<file path="src/rtl/axi4_lite_resp_router.sv">
// Steers AW/W/AR handshakes of a single AXI4-Lite master to one slave.
// Returns that slave's B/R response, or completes unmapped accesses with DECERR.
module axi4_lite_resp_router #(
   parameter int DATA_WIDTH = 32,
   parameter int SLAVE_NUM  = 4
) (
   input  logic                             clk,
   input  logic                             rst_n,
   input  logic [SLAVE_NUM-1:0]             aw_slave_sel,
   input  logic [SLAVE_NUM-1:0]             ar_slave_sel,
   input  logic                             m_awvalid,
   output logic                             m_awready,
   input  logic                             m_wvalid,
   output logic                             m_wready,
   output logic                             m_bvalid,
   input  logic                             m_bready,
   output logic [1:0]                       m_bresp,
   input  logic                             m_arvalid,
   output logic                             m_arready,
   output logic                             m_rvalid,
   input  logic                             m_rready,
   output logic [DATA_WIDTH-1:0]            m_rdata,
   output logic [1:0]                       m_rresp,
   output logic [SLAVE_NUM-1:0]             s_awvalid,
   input  logic [SLAVE_NUM-1:0]             s_awready,
   output logic [SLAVE_NUM-1:0]             s_wvalid,
   input  logic [SLAVE_NUM-1:0]             s_wready,
   input  logic [SLAVE_NUM-1:0]             s_bvalid,
   output logic [SLAVE_NUM-1:0]             s_bready,
   input  logic [2*SLAVE_NUM-1:0]           s_bresp,
   output logic [SLAVE_NUM-1:0]             s_arvalid,
   input  logic [SLAVE_NUM-1:0]             s_arready,
   input  logic [SLAVE_NUM-1:0]             s_rvalid,
   output logic [SLAVE_NUM-1:0]             s_rready,
   input  logic [DATA_WIDTH*SLAVE_NUM-1:0]  s_rdata,
   input  logic [2*SLAVE_NUM-1:0]           s_rresp
);

   localparam int IDX_W = (SLAVE_NUM > 1) ? $clog2(SLAVE_NUM) : 1;
   localparam logic [1:0] RESP_DECERR = 2'b11;

   typedef enum logic [1:0] {WR_IDLE, WR_XFER, WR_RESP, WR_ERR} wr_state_t;
   typedef enum logic [1:0] {RD_IDLE, RD_ADDR, RD_RESP, RD_ERR} rd_state_t;

   wr_state_t        r_wr_state, w_wr_next;
   rd_state_t        r_rd_state, w_rd_next;
   logic [IDX_W-1:0] r_aw_idx, r_ar_idx;
   logic             r_aw_done, r_w_done, r_ar_done;
   logic [IDX_W-1:0] w_aw_idx, w_ar_idx;
   logic             w_aw_hit, w_ar_hit;

   // Lowest set bit wins when a decoder reports more than one hit.
   always_comb begin
      w_aw_idx = '0;
      w_ar_idx = '0;
      w_aw_hit = |aw_slave_sel;
      w_ar_hit = |ar_slave_sel;
      for (int i = SLAVE_NUM - 1; i >= 0; i--) begin
         if (aw_slave_sel[i]) w_aw_idx = IDX_W'(i);
         if (ar_slave_sel[i]) w_ar_idx = IDX_W'(i);
      end
   end

   // ---------------- write path ----------------
   // NOTE: state registers use non-blocking assignments so every flop samples pre-edge values.
   always_ff @(posedge clk or negedge rst_n) begin
      if (!rst_n) begin
         r_wr_state <= WR_IDLE;
         r_aw_idx   <= '0;
         r_aw_done  <= 1'b0;
         r_w_done   <= 1'b0;
      end else begin
         r_wr_state <= w_wr_next;
         if (r_wr_state == WR_IDLE && m_awvalid) r_aw_idx <= w_aw_idx;
         if (m_bvalid && m_bready) begin
            r_aw_done <= 1'b0;
            r_w_done  <= 1'b0;
         end else begin
            if (m_awvalid && m_awready) r_aw_done <= 1'b1;
            if (m_wvalid && m_wready)   r_w_done  <= 1'b1;
         end
      end
   end

   // NOTE: every output of a combinational block gets a default first, so no latch is inferred.
   always_comb begin
      w_wr_next = r_wr_state;
      m_awready = 1'b0;
      m_wready  = 1'b0;
      m_bvalid  = 1'b0;
      m_bresp   = 2'b00;
      s_awvalid = '0;
      s_wvalid  = '0;
      s_bready  = '0;
      case (r_wr_state)
         WR_IDLE: begin
            if (m_awvalid) w_wr_next = w_aw_hit ? WR_XFER : WR_ERR;
         end
         WR_XFER: begin
            s_awvalid[r_aw_idx] = m_awvalid & ~r_aw_done;
            m_awready           = s_awready[r_aw_idx] & ~r_aw_done;
            s_wvalid[r_aw_idx]  = m_wvalid & ~r_w_done;
            m_wready            = s_wready[r_aw_idx] & ~r_w_done;
            if ((r_aw_done || (m_awvalid && m_awready)) &&
                (r_w_done  || (m_wvalid  && m_wready)))
               w_wr_next = WR_RESP;
         end
         WR_RESP: begin
            m_bvalid           = s_bvalid[r_aw_idx];
            s_bready[r_aw_idx] = m_bready;
            if (m_bvalid) m_bresp = s_bresp[2*r_aw_idx +: 2];
            if (m_bvalid && m_bready) w_wr_next = WR_IDLE;
         end
         WR_ERR: begin
            m_awready = ~r_aw_done;
            m_wready  = ~r_w_done;
            // Response only appears the cycle after the later of AW/W is accepted.
            if (r_aw_done && r_w_done) begin
               m_bvalid = 1'b1;
               m_bresp  = RESP_DECERR;
               if (m_bready) w_wr_next = WR_IDLE;
            end
         end
         default: w_wr_next = WR_IDLE;
      endcase
   end

   // ---------------- read path ----------------
   always_ff @(posedge clk or negedge rst_n) begin
      if (!rst_n) begin
         r_rd_state <= RD_IDLE;
         r_ar_idx   <= '0;
         r_ar_done  <= 1'b0;
      end else begin
         r_rd_state <= w_rd_next;
         if (r_rd_state == RD_IDLE && m_arvalid) r_ar_idx <= w_ar_idx;
         if (m_rvalid && m_rready)
            r_ar_done <= 1'b0;
         else if (r_rd_state == RD_ERR && m_arvalid && m_arready)
            r_ar_done <= 1'b1;
      end
   end

   always_comb begin
      w_rd_next = r_rd_state;
      m_arready = 1'b0;
      m_rvalid  = 1'b0;
      m_rdata   = '0;
      m_rresp   = 2'b00;
      s_arvalid = '0;
      s_rready  = '0;
      case (r_rd_state)
         RD_IDLE: begin
            if (m_arvalid) w_rd_next = w_ar_hit ? RD_ADDR : RD_ERR;
         end
         RD_ADDR: begin
            s_arvalid[r_ar_idx] = m_arvalid;
            m_arready           = s_arready[r_ar_idx];
            if (m_arvalid && m_arready) w_rd_next = RD_RESP;
         end
         RD_RESP: begin
            m_rvalid           = s_rvalid[r_ar_idx];
            s_rready[r_ar_idx] = m_rready;
            if (m_rvalid) begin
               m_rdata = s_rdata[DATA_WIDTH*r_ar_idx +: DATA_WIDTH];
               m_rresp = s_rresp[2*r_ar_idx +: 2];
            end
            if (m_rvalid && m_rready) w_rd_next = RD_IDLE;
         end
         RD_ERR: begin
            m_arready = ~r_ar_done;
            if (r_ar_done) begin
               m_rvalid = 1'b1;
               m_rresp  = RESP_DECERR;
               if (m_rready) w_rd_next = RD_IDLE;
            end
         end
         default: w_rd_next = RD_IDLE;
      endcase
   end

endmodule

</file>
<file path="config.mk">
export PLATFORM = ihp-sg13g2
export DESIGN_NAME = axi4_lite_resp_router
export DESIGN_NICKNAME = d
export VERILOG_FILES = /design/src/rtl/axi4_lite_resp_router.sv
export SDC_FILE = /design/constraint.sdc
export NUM_CORES = 1
export LEC_CHECK = 0
export BUFFER_PORTS_ARGS = -buffer_cell sg13g2_buf_2
export CAP_MARGIN = 20
export CELL_PAD_IN_SITES_DETAIL_PLACEMENT = 0
export CELL_PAD_IN_SITES_GLOBAL_PLACEMENT = 2
export CORE_MARGIN = 20
export CORE_UTILIZATION = 23
export CTS_CLUSTER_DIAMETER = 200
export DETAILED_ROUTE_END_ITERATION = 12
export PLACE_DENSITY = 0.95
export SYNTH_ARGS = -nofsm -noshare
export SYNTH_HDL_FRONTEND = slang
export SYNTH_SLANG_ARGS = --single-unit
</file>
<file path="constraint.sdc">
create_clock -name clk -period 2.4 [get_ports clk]
set_clock_uncertainty 0.1 [all_clocks]
set_input_delay 0.48 -clock clk [delete_from_list [all_inputs] [get_ports clk]]
set_output_delay 0.48 -clock clk [all_outputs]
set_load 0.05 [all_outputs]
</file>
==> results of run 1 <==
-- final cells by class --
| class | count | area (µm²) |
|---|---|---|
| timing repair buffer | 267 | 2380 |
| multi-input combinational | 183 | 3000 |
| fill | 1074 | 10000 |
| sequential | 11 | 539 |
| clock buffer | 3 | 43.5 |
| clock inverter | 1 | 5.44 |
| inverter | 8 | 43.5 |
-- per-stage QoR --
stage               setup slack, ps  util [%]  power, mW  hold WS, ps  cell area [µm²]
floorplan                       547         -       2.13          182             3820
global placement                302      37.2       2.52          201             5970
detailed placement              266      37.2       2.55          202             5970
CTS                             221      37.5       2.64          217             6020
global route                    159      37.5       2.75          236             6020
finish                          232      37.5       2.63          219             6020
-- flip-flops by register name, summed over array words and instances, names as in the netlist --
signal	flops
r_aw_idx	2
r_ar_idx	2
r_wr_state	2
r_aw_done	1
r_ar_done	1
r_w_done	1
r_rd_state	2
-- worst paths after layout --
path                                                   to  depth (start not counted)
worst max-delay path                          m_rdata[26]                          5
worst min-delay path                r_ar_done$_DFFE_PN0P_                          1
worst max register to register  r_wr_state[1]$_DFFE_PN0P_                          5
worst min register to register      r_ar_done$_DFFE_PN0P_                          1
max in group asynchronous         r_aw_idx[1]$_DFFE_PN0P_                          2
min in group asynchronous           r_aw_done$_DFFE_PN0P_                          1
-- cell families after synthesis --
family	count (synthesis)	share of synthesized area [%]
DFF	11	14.1
AOI/OAI and AO/OA	20	5.18
and+or+nand+nor	114	29.3
buffers and inverters	27	7.18
muxes	49	44.2
-- layer usage --
| layer | part of all wire, % | track usage, % | routed length [µm] | vias up |
|---|---|---|---|---|
| Metal5 | 0.20 | 0 | 33 | - |
| Metal4 | 0.88 | 0 | 148 | 2 |
| Metal3 | 55 | 14.9 | 9200 | 28 |
| Metal2 | 44 | 15.5 | 7370 | 1217 |
| Metal1 | - | - | - | 1375 |
-- placed cells by master (no fill, tap or decap), drive strengths merged, types with 5 or more instances in the layout --
master	instances
nor3	8
buf	270
o21ai	7
inv	9
nand2b	7
and2	5
mux2	9
dfrbpq	11
nand3	7
nor2b	45
a21oi	10
nor2	24
nand2	6
mux4	40
-- where the power goes --
group          total [mW]  internal, mW  switching [mW]
Combinational        2.08          1.15           0.935
Sequential          0.458         0.369          0.0891
Clock              0.0900        0.0473          0.0422
==> results_dict.tcl, run 1 <==
set metrics [dict create \
    critPathMaxStageDelay_ps 320 \
    final_layout_size_suffix_gt1_share_pct 58.6 \
    synth_top_area_share_pct 39.9 \
    crit_family "buffers and inverters" \
    final_cell_count_no_fill 473 \
    nets 653 \
    postRouteAntennaNets 0 \
    start_kind "flop" \
    drt_iter0_drc 74 \
    antenna_found_initial 0 \
    grtUsageTotal_pct 7.61 \
    min_period_ps 2170 \
    netlist_top_cells_area "mux4_1 40%, dfrbpq_1 14%, nor2b_2 10%" \
    cts.sink_count 11 \
    wl_um 16700 \
    syn2layout_area_growth_pct 57.7 \
    ys_types 24 \
    cap_violations 0 \
    drv_slew 0 \
    crit_fanout 7 \
    cts.htree.levels 1 \
    r2r_slack_ps 1080 \
    end_kind "primary output" \
    rsz0062_at_grt "false" \
    max-vdd-ir-drop_mv 5.78 \
    clockBufferDepth 2 \
    cpMostUsedCell "buf_2" \
    hp-start "r_ar_done$_DFFE_PN0P_" \
    hpwl_um 15300 \
    status "finished, final reports clean" \
    wl_per_cell_um 35.4 \
    max_slew_margin_pct 86.5 \
    ctsHoldBuffers 0 \
    yosysWarnings 1 \
    cp.arrival_ps 1590 \
    ioPinCount 240 \
    tns_ps 0 \
    grt_overflow 0 \
    start_util_pct 23.8 \
    grt_pass1_vias 2854 \
    synthCells 221 \
    worst_pin_slew_ps 338 \
    synth_common_cells "40 x mux4_1, 31 x nor2b_2, 24 x nor2_1" \
    p_leak_nw 662 \
    synth.yosys.seq_area_share_pct 14.1 \
    required_ps 1820 \
    cp_num_buf_inv 3 \
    syn_area_per_cell_um2 17.3 \
    ys.flop_type "dfrbpq_1" \
    remaining_drc_errors 0 \
    post-route-period-util_pct 90.4 \
    post_cts.repair.setup_buffers 0 \
    hp-class "flop to flop" \
    tritoncts "done" \
    num_rows 33 \
    cts_inserted_buffers 3 \
    cp-startpoint "r_ar_idx[1]$_DFFE_PN0P_" \
    grt_pass1_wl_um 23000 \
    yosysMostFrequentCell "mux4_1" \
    die_w_um 169 \
    cp_cell_sequence "buf_2 -> buf_1 -> mux4_1 -> nor2b_2 -> buf_2" \
    grt_max_degree 9 \
    cts_resized 0 \
    syn-num-nets 400 \
    portBuffers 239 \
    placed_cells 469 \
    antenna_cells 0 \
    clk_pin_slew_ps 40 \
    crit_type "flop to primary output" \
    clock-root-buffer "buf_4" \
    drtPass1Iterations 4 \
    die_area_um2 28500 \
    power_density_nw_per_um2 437 \
    tap_cells 0 \
    cp_slowest_cell "dfrbpq_1" \
    synth_area_um2 3820 \
    gp_congestion 0.676 \
    drv_fanout 0 \
    maxClockFrequency_mhz 461 \
    final-setup-viol-count 0 \
    yosysTopAreaCell "mux4_1" \
    core-area_um2 16000 \
    synth_seq_cells 11 \
    finalHoldViolCount 0 \
    vias 2622 \
    drt-vias-per-instance 5.54 \
    worst_r2r_startpoint "r_aw_idx[1]$_DFFE_PN0P_" \
    die_y_um 169 \
    clk_latency_ps 170 \
]
Power figures use the tool's default switching activity.
==> inputs of run 2 (changes only) <==
--- a/config.mk
+++ b/config.mk
@@ -7,13 +7,11 @@
 export LEC_CHECK = 0
 export BUFFER_PORTS_ARGS = -buffer_cell sg13g2_buf_2
 export CAP_MARGIN = 20
-export CELL_PAD_IN_SITES_DETAIL_PLACEMENT = 0
-export CELL_PAD_IN_SITES_GLOBAL_PLACEMENT = 2
 export CORE_MARGIN = 20
-export CORE_UTILIZATION = 23
+export CORE_UTILIZATION = 36
 export CTS_CLUSTER_DIAMETER = 200
 export DETAILED_ROUTE_END_ITERATION = 12
-export PLACE_DENSITY = 0.95
+export PLACE_DENSITY = 0.83
 export SYNTH_ARGS = -nofsm -noshare
 export SYNTH_HDL_FRONTEND = slang
 export SYNTH_SLANG_ARGS = --single-unit
==> results_dict.tcl, run 2 (synthesis gave the netlist of run 1 again) <==
set metrics [dict create \
    grtUsageTotal_pct 10.7 \
    worst_pin_slew_ps 386 \
    placed_cells 467 \
    portBuffers 239 \
    cp.arrival_ps 1590 \
    grt_pass1_wl_um 22900 \
    clockBufferDepth 2 \
    r2r_cells 5 \
    post_cts.repair.setup_buffers 0 \
    syn2layout_area_growth_pct 57.0 \
    dpl-instance-area_um2 5940 \
    grt_max_degree 9 \
    end_kind "primary output" \
    postRouteAntennaNets 0 \
    die_w_um 143 \
    wl_um 16600 \
    p_leak_nw 306 \
    drv_fanout 0 \
    num_rows 26 \
    die_area_um2 20400 \
    nets 651 \
    power_density_nw_per_um2 436 \
    tritoncts "done" \
    status "finished, final reports clean" \
    layout_commonest_cell "buf_2" \
    crit_fanout 8 \
    worst_r2r_startpoint "r_aw_idx[1]$_DFFE_PN0P_" \
    post-route-period-util_pct 90.5 \
    final_layout_size_suffix_gt1_share_pct 58.2 \
    ctsHoldBuffers 0 \
    tns_ps 0 \
    drt_iter0_drc 190 \
    grt_overflow 0 \
    maxClockFrequency_mhz 461 \
    final-setup-viol-count 0 \
    worstHoldPathCells 1 \
    required_ps 1820 \
    clk_latency_ps 160 \
    cts_resized 0 \
    cap_violations 0 \
    routed-wl-metal4_um 677 \
    drtPass1Iterations 4 \
    hpwl_um 15300 \
    final_cell_count_no_fill 471 \
    gp_congestion 0.738 \
    metal2Wirelength_um 7570 \
    vias 2717 \
    antenna_found_initial 0 \
    final_cell_area_um2 5990 \
    whs_endpoint "r_ar_done$_DFFE_PN0P_" \
    drt-vias-per-instance 5.77 \
    antenna_cells 0 \
    min_period_ps 2170 \
    max_slew_margin_pct 84.6 \
    hp-class "flop to flop" \
    wl_per_cell_um 35.2 \
    rsz0062_at_grt "false" \
    final_cell_mix "239 x buf_2, 40 x mux4_1, 31 x nor2b_2" \
    wl_metal3_um 8340 \
    r2r-end "r_wr_state[1]$_DFFE_PN0P_" \
    grt_pass1_vias 2786 \
    ioPinCount 240 \
    remaining_drc_errors 0 \
    drv_slew 0 \
    cts.htree.levels 1 \
    cts.sink_count 11 \
    cts_inserted_buffers 3 \
    start_util_pct 37.8 \
    finalHoldViolCount 0 \
    r2r_slack_ps 1060 \
    clk_pin_slew_ps 40 \
    hp-start "r_ar_done$_DFFE_PN0P_" \
    max-vdd-ir-drop_mv 3.77 \
    clock-root-buffer "buf_4" \
    crit_type "flop to primary output" \
    core-area_um2 10100 \
    die_y_um 143 \
    start_kind "flop" \
    tap_cells 0 \
]
## run 2: cell types whose count changed in the layout (fill, tap and decap cells not counted), sizes merged
| cell | previous run | this run |
|---|---|---|
| buf | 270 | 268 |
## run 2: worst max path at each step
stage	from	slack (ps)	to	cells past startpoint
2_1_floorplan	s_rvalid[1]	550	m_rdata[24]	4
3_3_place_gp	s_rvalid[1]	350	m_rdata[25]	7
3_5_place_dp	s_rvalid[1]	240	m_rdata[25]	7
4_1_cts	r_ar_idx[1]$_DFFE_PN0P_	190	m_rdata[25]	6
5_1_grt	r_ar_idx[1]$_DFFE_PN0P_	90	m_rdata[25]	6
6_report	r_ar_idx[1]$_DFFE_PN0P_	230	m_rdata[25]	6
## run 2: metal layers
layer   share of wire [%]  GRT usage [%]  up-vias
Metal2                 46           23.7     1239
Metal4                4.1          0.509        0
Metal1                  -              -     1375
Metal3                 50           19.0      103
Metal5                  0              0        -
## run 2: stage by stage
step / hold WS, ps / utilization [%] / power, mW / setup WS (ps)
5_1_grt: 258 / 59.4 / 2.73 / 89.3
3_3_place_gp: 209 / 58.9 / 2.49 / 346
4_1_cts: 229 / 59.4 / 2.62 / 194
2_1_floorplan: 182 / - / 2.13 / 547
3_5_place_dp: 219 / 58.9 / 2.53 / 237
6_report: 226 / 59.4 / 2.61 / 229
## run 2: cell type report
type	count	area, µm²
timing repair buffer	265	2360
fill	533	4100
multi-input combinational	183	3000
clock inverter	1	5.44
sequential	11	539
clock buffer	3	43.5
inverter	8	43.5
## run 2: report_power, final
part	internal (mW)	total [mW]	switching (mW)
clock	0.0471	0.0835	0.0362
sequential	0.369	0.468	0.0988
combinational	1.14	2.06	0.921
## run 2: critical path: stages, from the launching register on
cell	delay, ps
dfrbpq_1	330
mux4_1	250
nor2b_2	170
nand2_2	140
buf_1	220
nor2b_1	120
buf_2	180
==> inputs of run 3 (changes only) <==
--- a/config.mk
+++ b/config.mk
@@ -5,13 +5,13 @@
 export SDC_FILE = /design/constraint.sdc
 export NUM_CORES = 1
 export LEC_CHECK = 0
-export BUFFER_PORTS_ARGS = -buffer_cell sg13g2_buf_2
 export CAP_MARGIN = 20
 export CORE_MARGIN = 20
 export CORE_UTILIZATION = 36
 export CTS_CLUSTER_DIAMETER = 200
 export DETAILED_ROUTE_END_ITERATION = 12
-export PLACE_DENSITY = 0.83
+export DONT_BUFFER_PORTS = 1
+export PLACE_DENSITY = 0.56
 export SYNTH_ARGS = -nofsm -noshare
 export SYNTH_HDL_FRONTEND = slang
 export SYNTH_SLANG_ARGS = --single-unit
==> results_dict.tcl, run 3 (synthesis gave the netlist of run 1 again) <==
set metrics [dict create \
    worst_pin_slew_ps 459 \
    finalHoldViolCount 0 \
    cap_violations 0 \
    required_ps 1820 \
    tap_cells 0 \
    drt_iter0_drc 128 \
    clk_latency_ps 170 \
    die_y_um 143 \
    drt-vias-per-instance 7.03 \
    wl_um 12900 \
    cts.htree.levels 1 \
    crit_type "flop to primary output" \
    power_density_nw_per_um2 560 \
    hp-class "flop to flop" \
    p_leak_nw 384 \
    grtUsageTotal_pct 8.19 \
    final_cell_mix "40 x mux4_1, 33 x buf_1, 31 x nor2b_2" \
    tns_ps 0 \
    syn2layout_area_growth_pct 17.5 \
    final_cell_area_um2 4490 \
    remaining_drc_errors 0 \
    portBuffers 0 \
    layout_commonest_cell "mux4_1" \
    cp.arrival_ps 1660 \
    rsz0062_at_grt "false" \
    postRouteAntennaNets 0 \
    antenna_found_initial 0 \
    drv_slew 0 \
    final_layout_size_suffix_gt1_share_pct 24.7 \
    vias 1906 \
    num_rows 26 \
    cts_inserted_buffers 3 \
    grt_pass1_vias 2014 \
    ctsHoldBuffers 0 \
    start_util_pct 37.8 \
    clock-root-buffer "buf_4" \
    wl_per_cell_um 47.4 \
    grt_overflow 0 \
    cts.sink_count 11 \
    n_fill_cell 610 \
    clockBufferDepth 2 \
    crit_fanout 8 \
    ioPinCount 240 \
    max-vdd-ir-drop_mv 3.21 \
    die_area_um2 20400 \
    cts_resized 0 \
    grt_pass1_wl_um 17600 \
    min_period_ps 2240 \
    max_slew_margin_pct 81.7 \
    core-area_um2 10100 \
    tritoncts "done" \
    maxClockFrequency_mhz 446 \
    end_kind "primary output" \
    start_kind "flop" \
    drv_fanout 0 \
    hpwl_um 11900 \
    metal2Wirelength_um 6730 \
    final-setup-viol-count 0 \
    dpl-instance-area_um2 4440 \
    drtPass1Iterations 4 \
    die_w_um 143 \
    grt_max_degree 12 \
    wl_metal3_um 5930 \
    routed-wl-metal4_um 192 \
    antenna_cells 0 \
    gp_congestion 0.746 \
    clk_pin_slew_ps 50 \
    timing.final.ws_setup_ps 155 \
    nets 451 \
    post_cts.repair.setup_buffers 0 \
    status "finished, final reports clean" \
    post-route-period-util_pct 93.5 \
    place_ws_ps 341 \
]
[run 3: changes by cell type in the layout (fill, tap and decap cells not counted)]
cell / change
buf_2: -229
buf_8: +22
buf_1: +7
[run 3: per-stage QoR]
step	hold WS (ps)	cells	util (%)	total power, mW
2_1_floorplan	182	221	-	2.13
3_3_place_gp	207	267	43.9	2.42
3_5_place_dp	208	267	43.9	2.44
4_1_cts	222	271	44.4	2.53
5_1_grt	247	271	44.4	2.64
6_report	215	271	44.4	2.51
[run 3: worst paths after layout]
check,startpoint,end,slack [ps],depth (start not counted)
worst max register to register,r_aw_idx[1]$_DFFE_PN0P_,r_wr_state[1]$_DFFE_PN0P_,1000,6
worst max-delay path,r_ar_idx[1]$_DFFE_PN0P_,m_rdata[31],160,6
min in group asynchronous,rst_n,r_ar_idx[0]$_DFFE_PN0P_,300,0
worst min register to register,r_ar_done$_DFFE_PN0P_,r_ar_done$_DFFE_PN0P_,210,1
worst min-delay path,r_ar_done$_DFFE_PN0P_,r_ar_done$_DFFE_PN0P_,210,1
max in group asynchronous,rst_n,r_aw_idx[0]$_DFFE_PN0P_,1870,0
[run 3: final cells by class]
class / count / area [µm²] / area share [%]
clock buffers: 3 / 43.5 / 0.971
clock inverters: 1 / 5.44 / 0.121
inverters: 8 / 43.5 / 0.971
multi-input cells: 183 / 3000 / 67.0
flip-flops and latches: 11 / 539 / 12.0
repair buffers: 65 / 849 / 18.9
[run 3: routing by layer]
metal | GRT usage [%] | up-vias | part of all wire, %
Metal3 | 13.8 | 32 | 46
Metal1 | - | 972 | -
Metal4 | 0.0695 | 2 | 1.5
Metal2 | 19.5 | 900 | 52
Metal5 | 0 | - | 0
[run 3: report_power, final]
group,internal (mW),switching [mW]
clock network,0.0473,0.0413
registers,0.369,0.0945
logic,1.10,0.860
total,1.52,0.996
[run 3: worst max-delay path, cell delays in order (launching register included)]
cell and delay, ps:
dfrbpq_1 290, buf_2 250, buf_2 240, buf_2 250, mux4_1 270, nor2b_2 90
buf_8 100
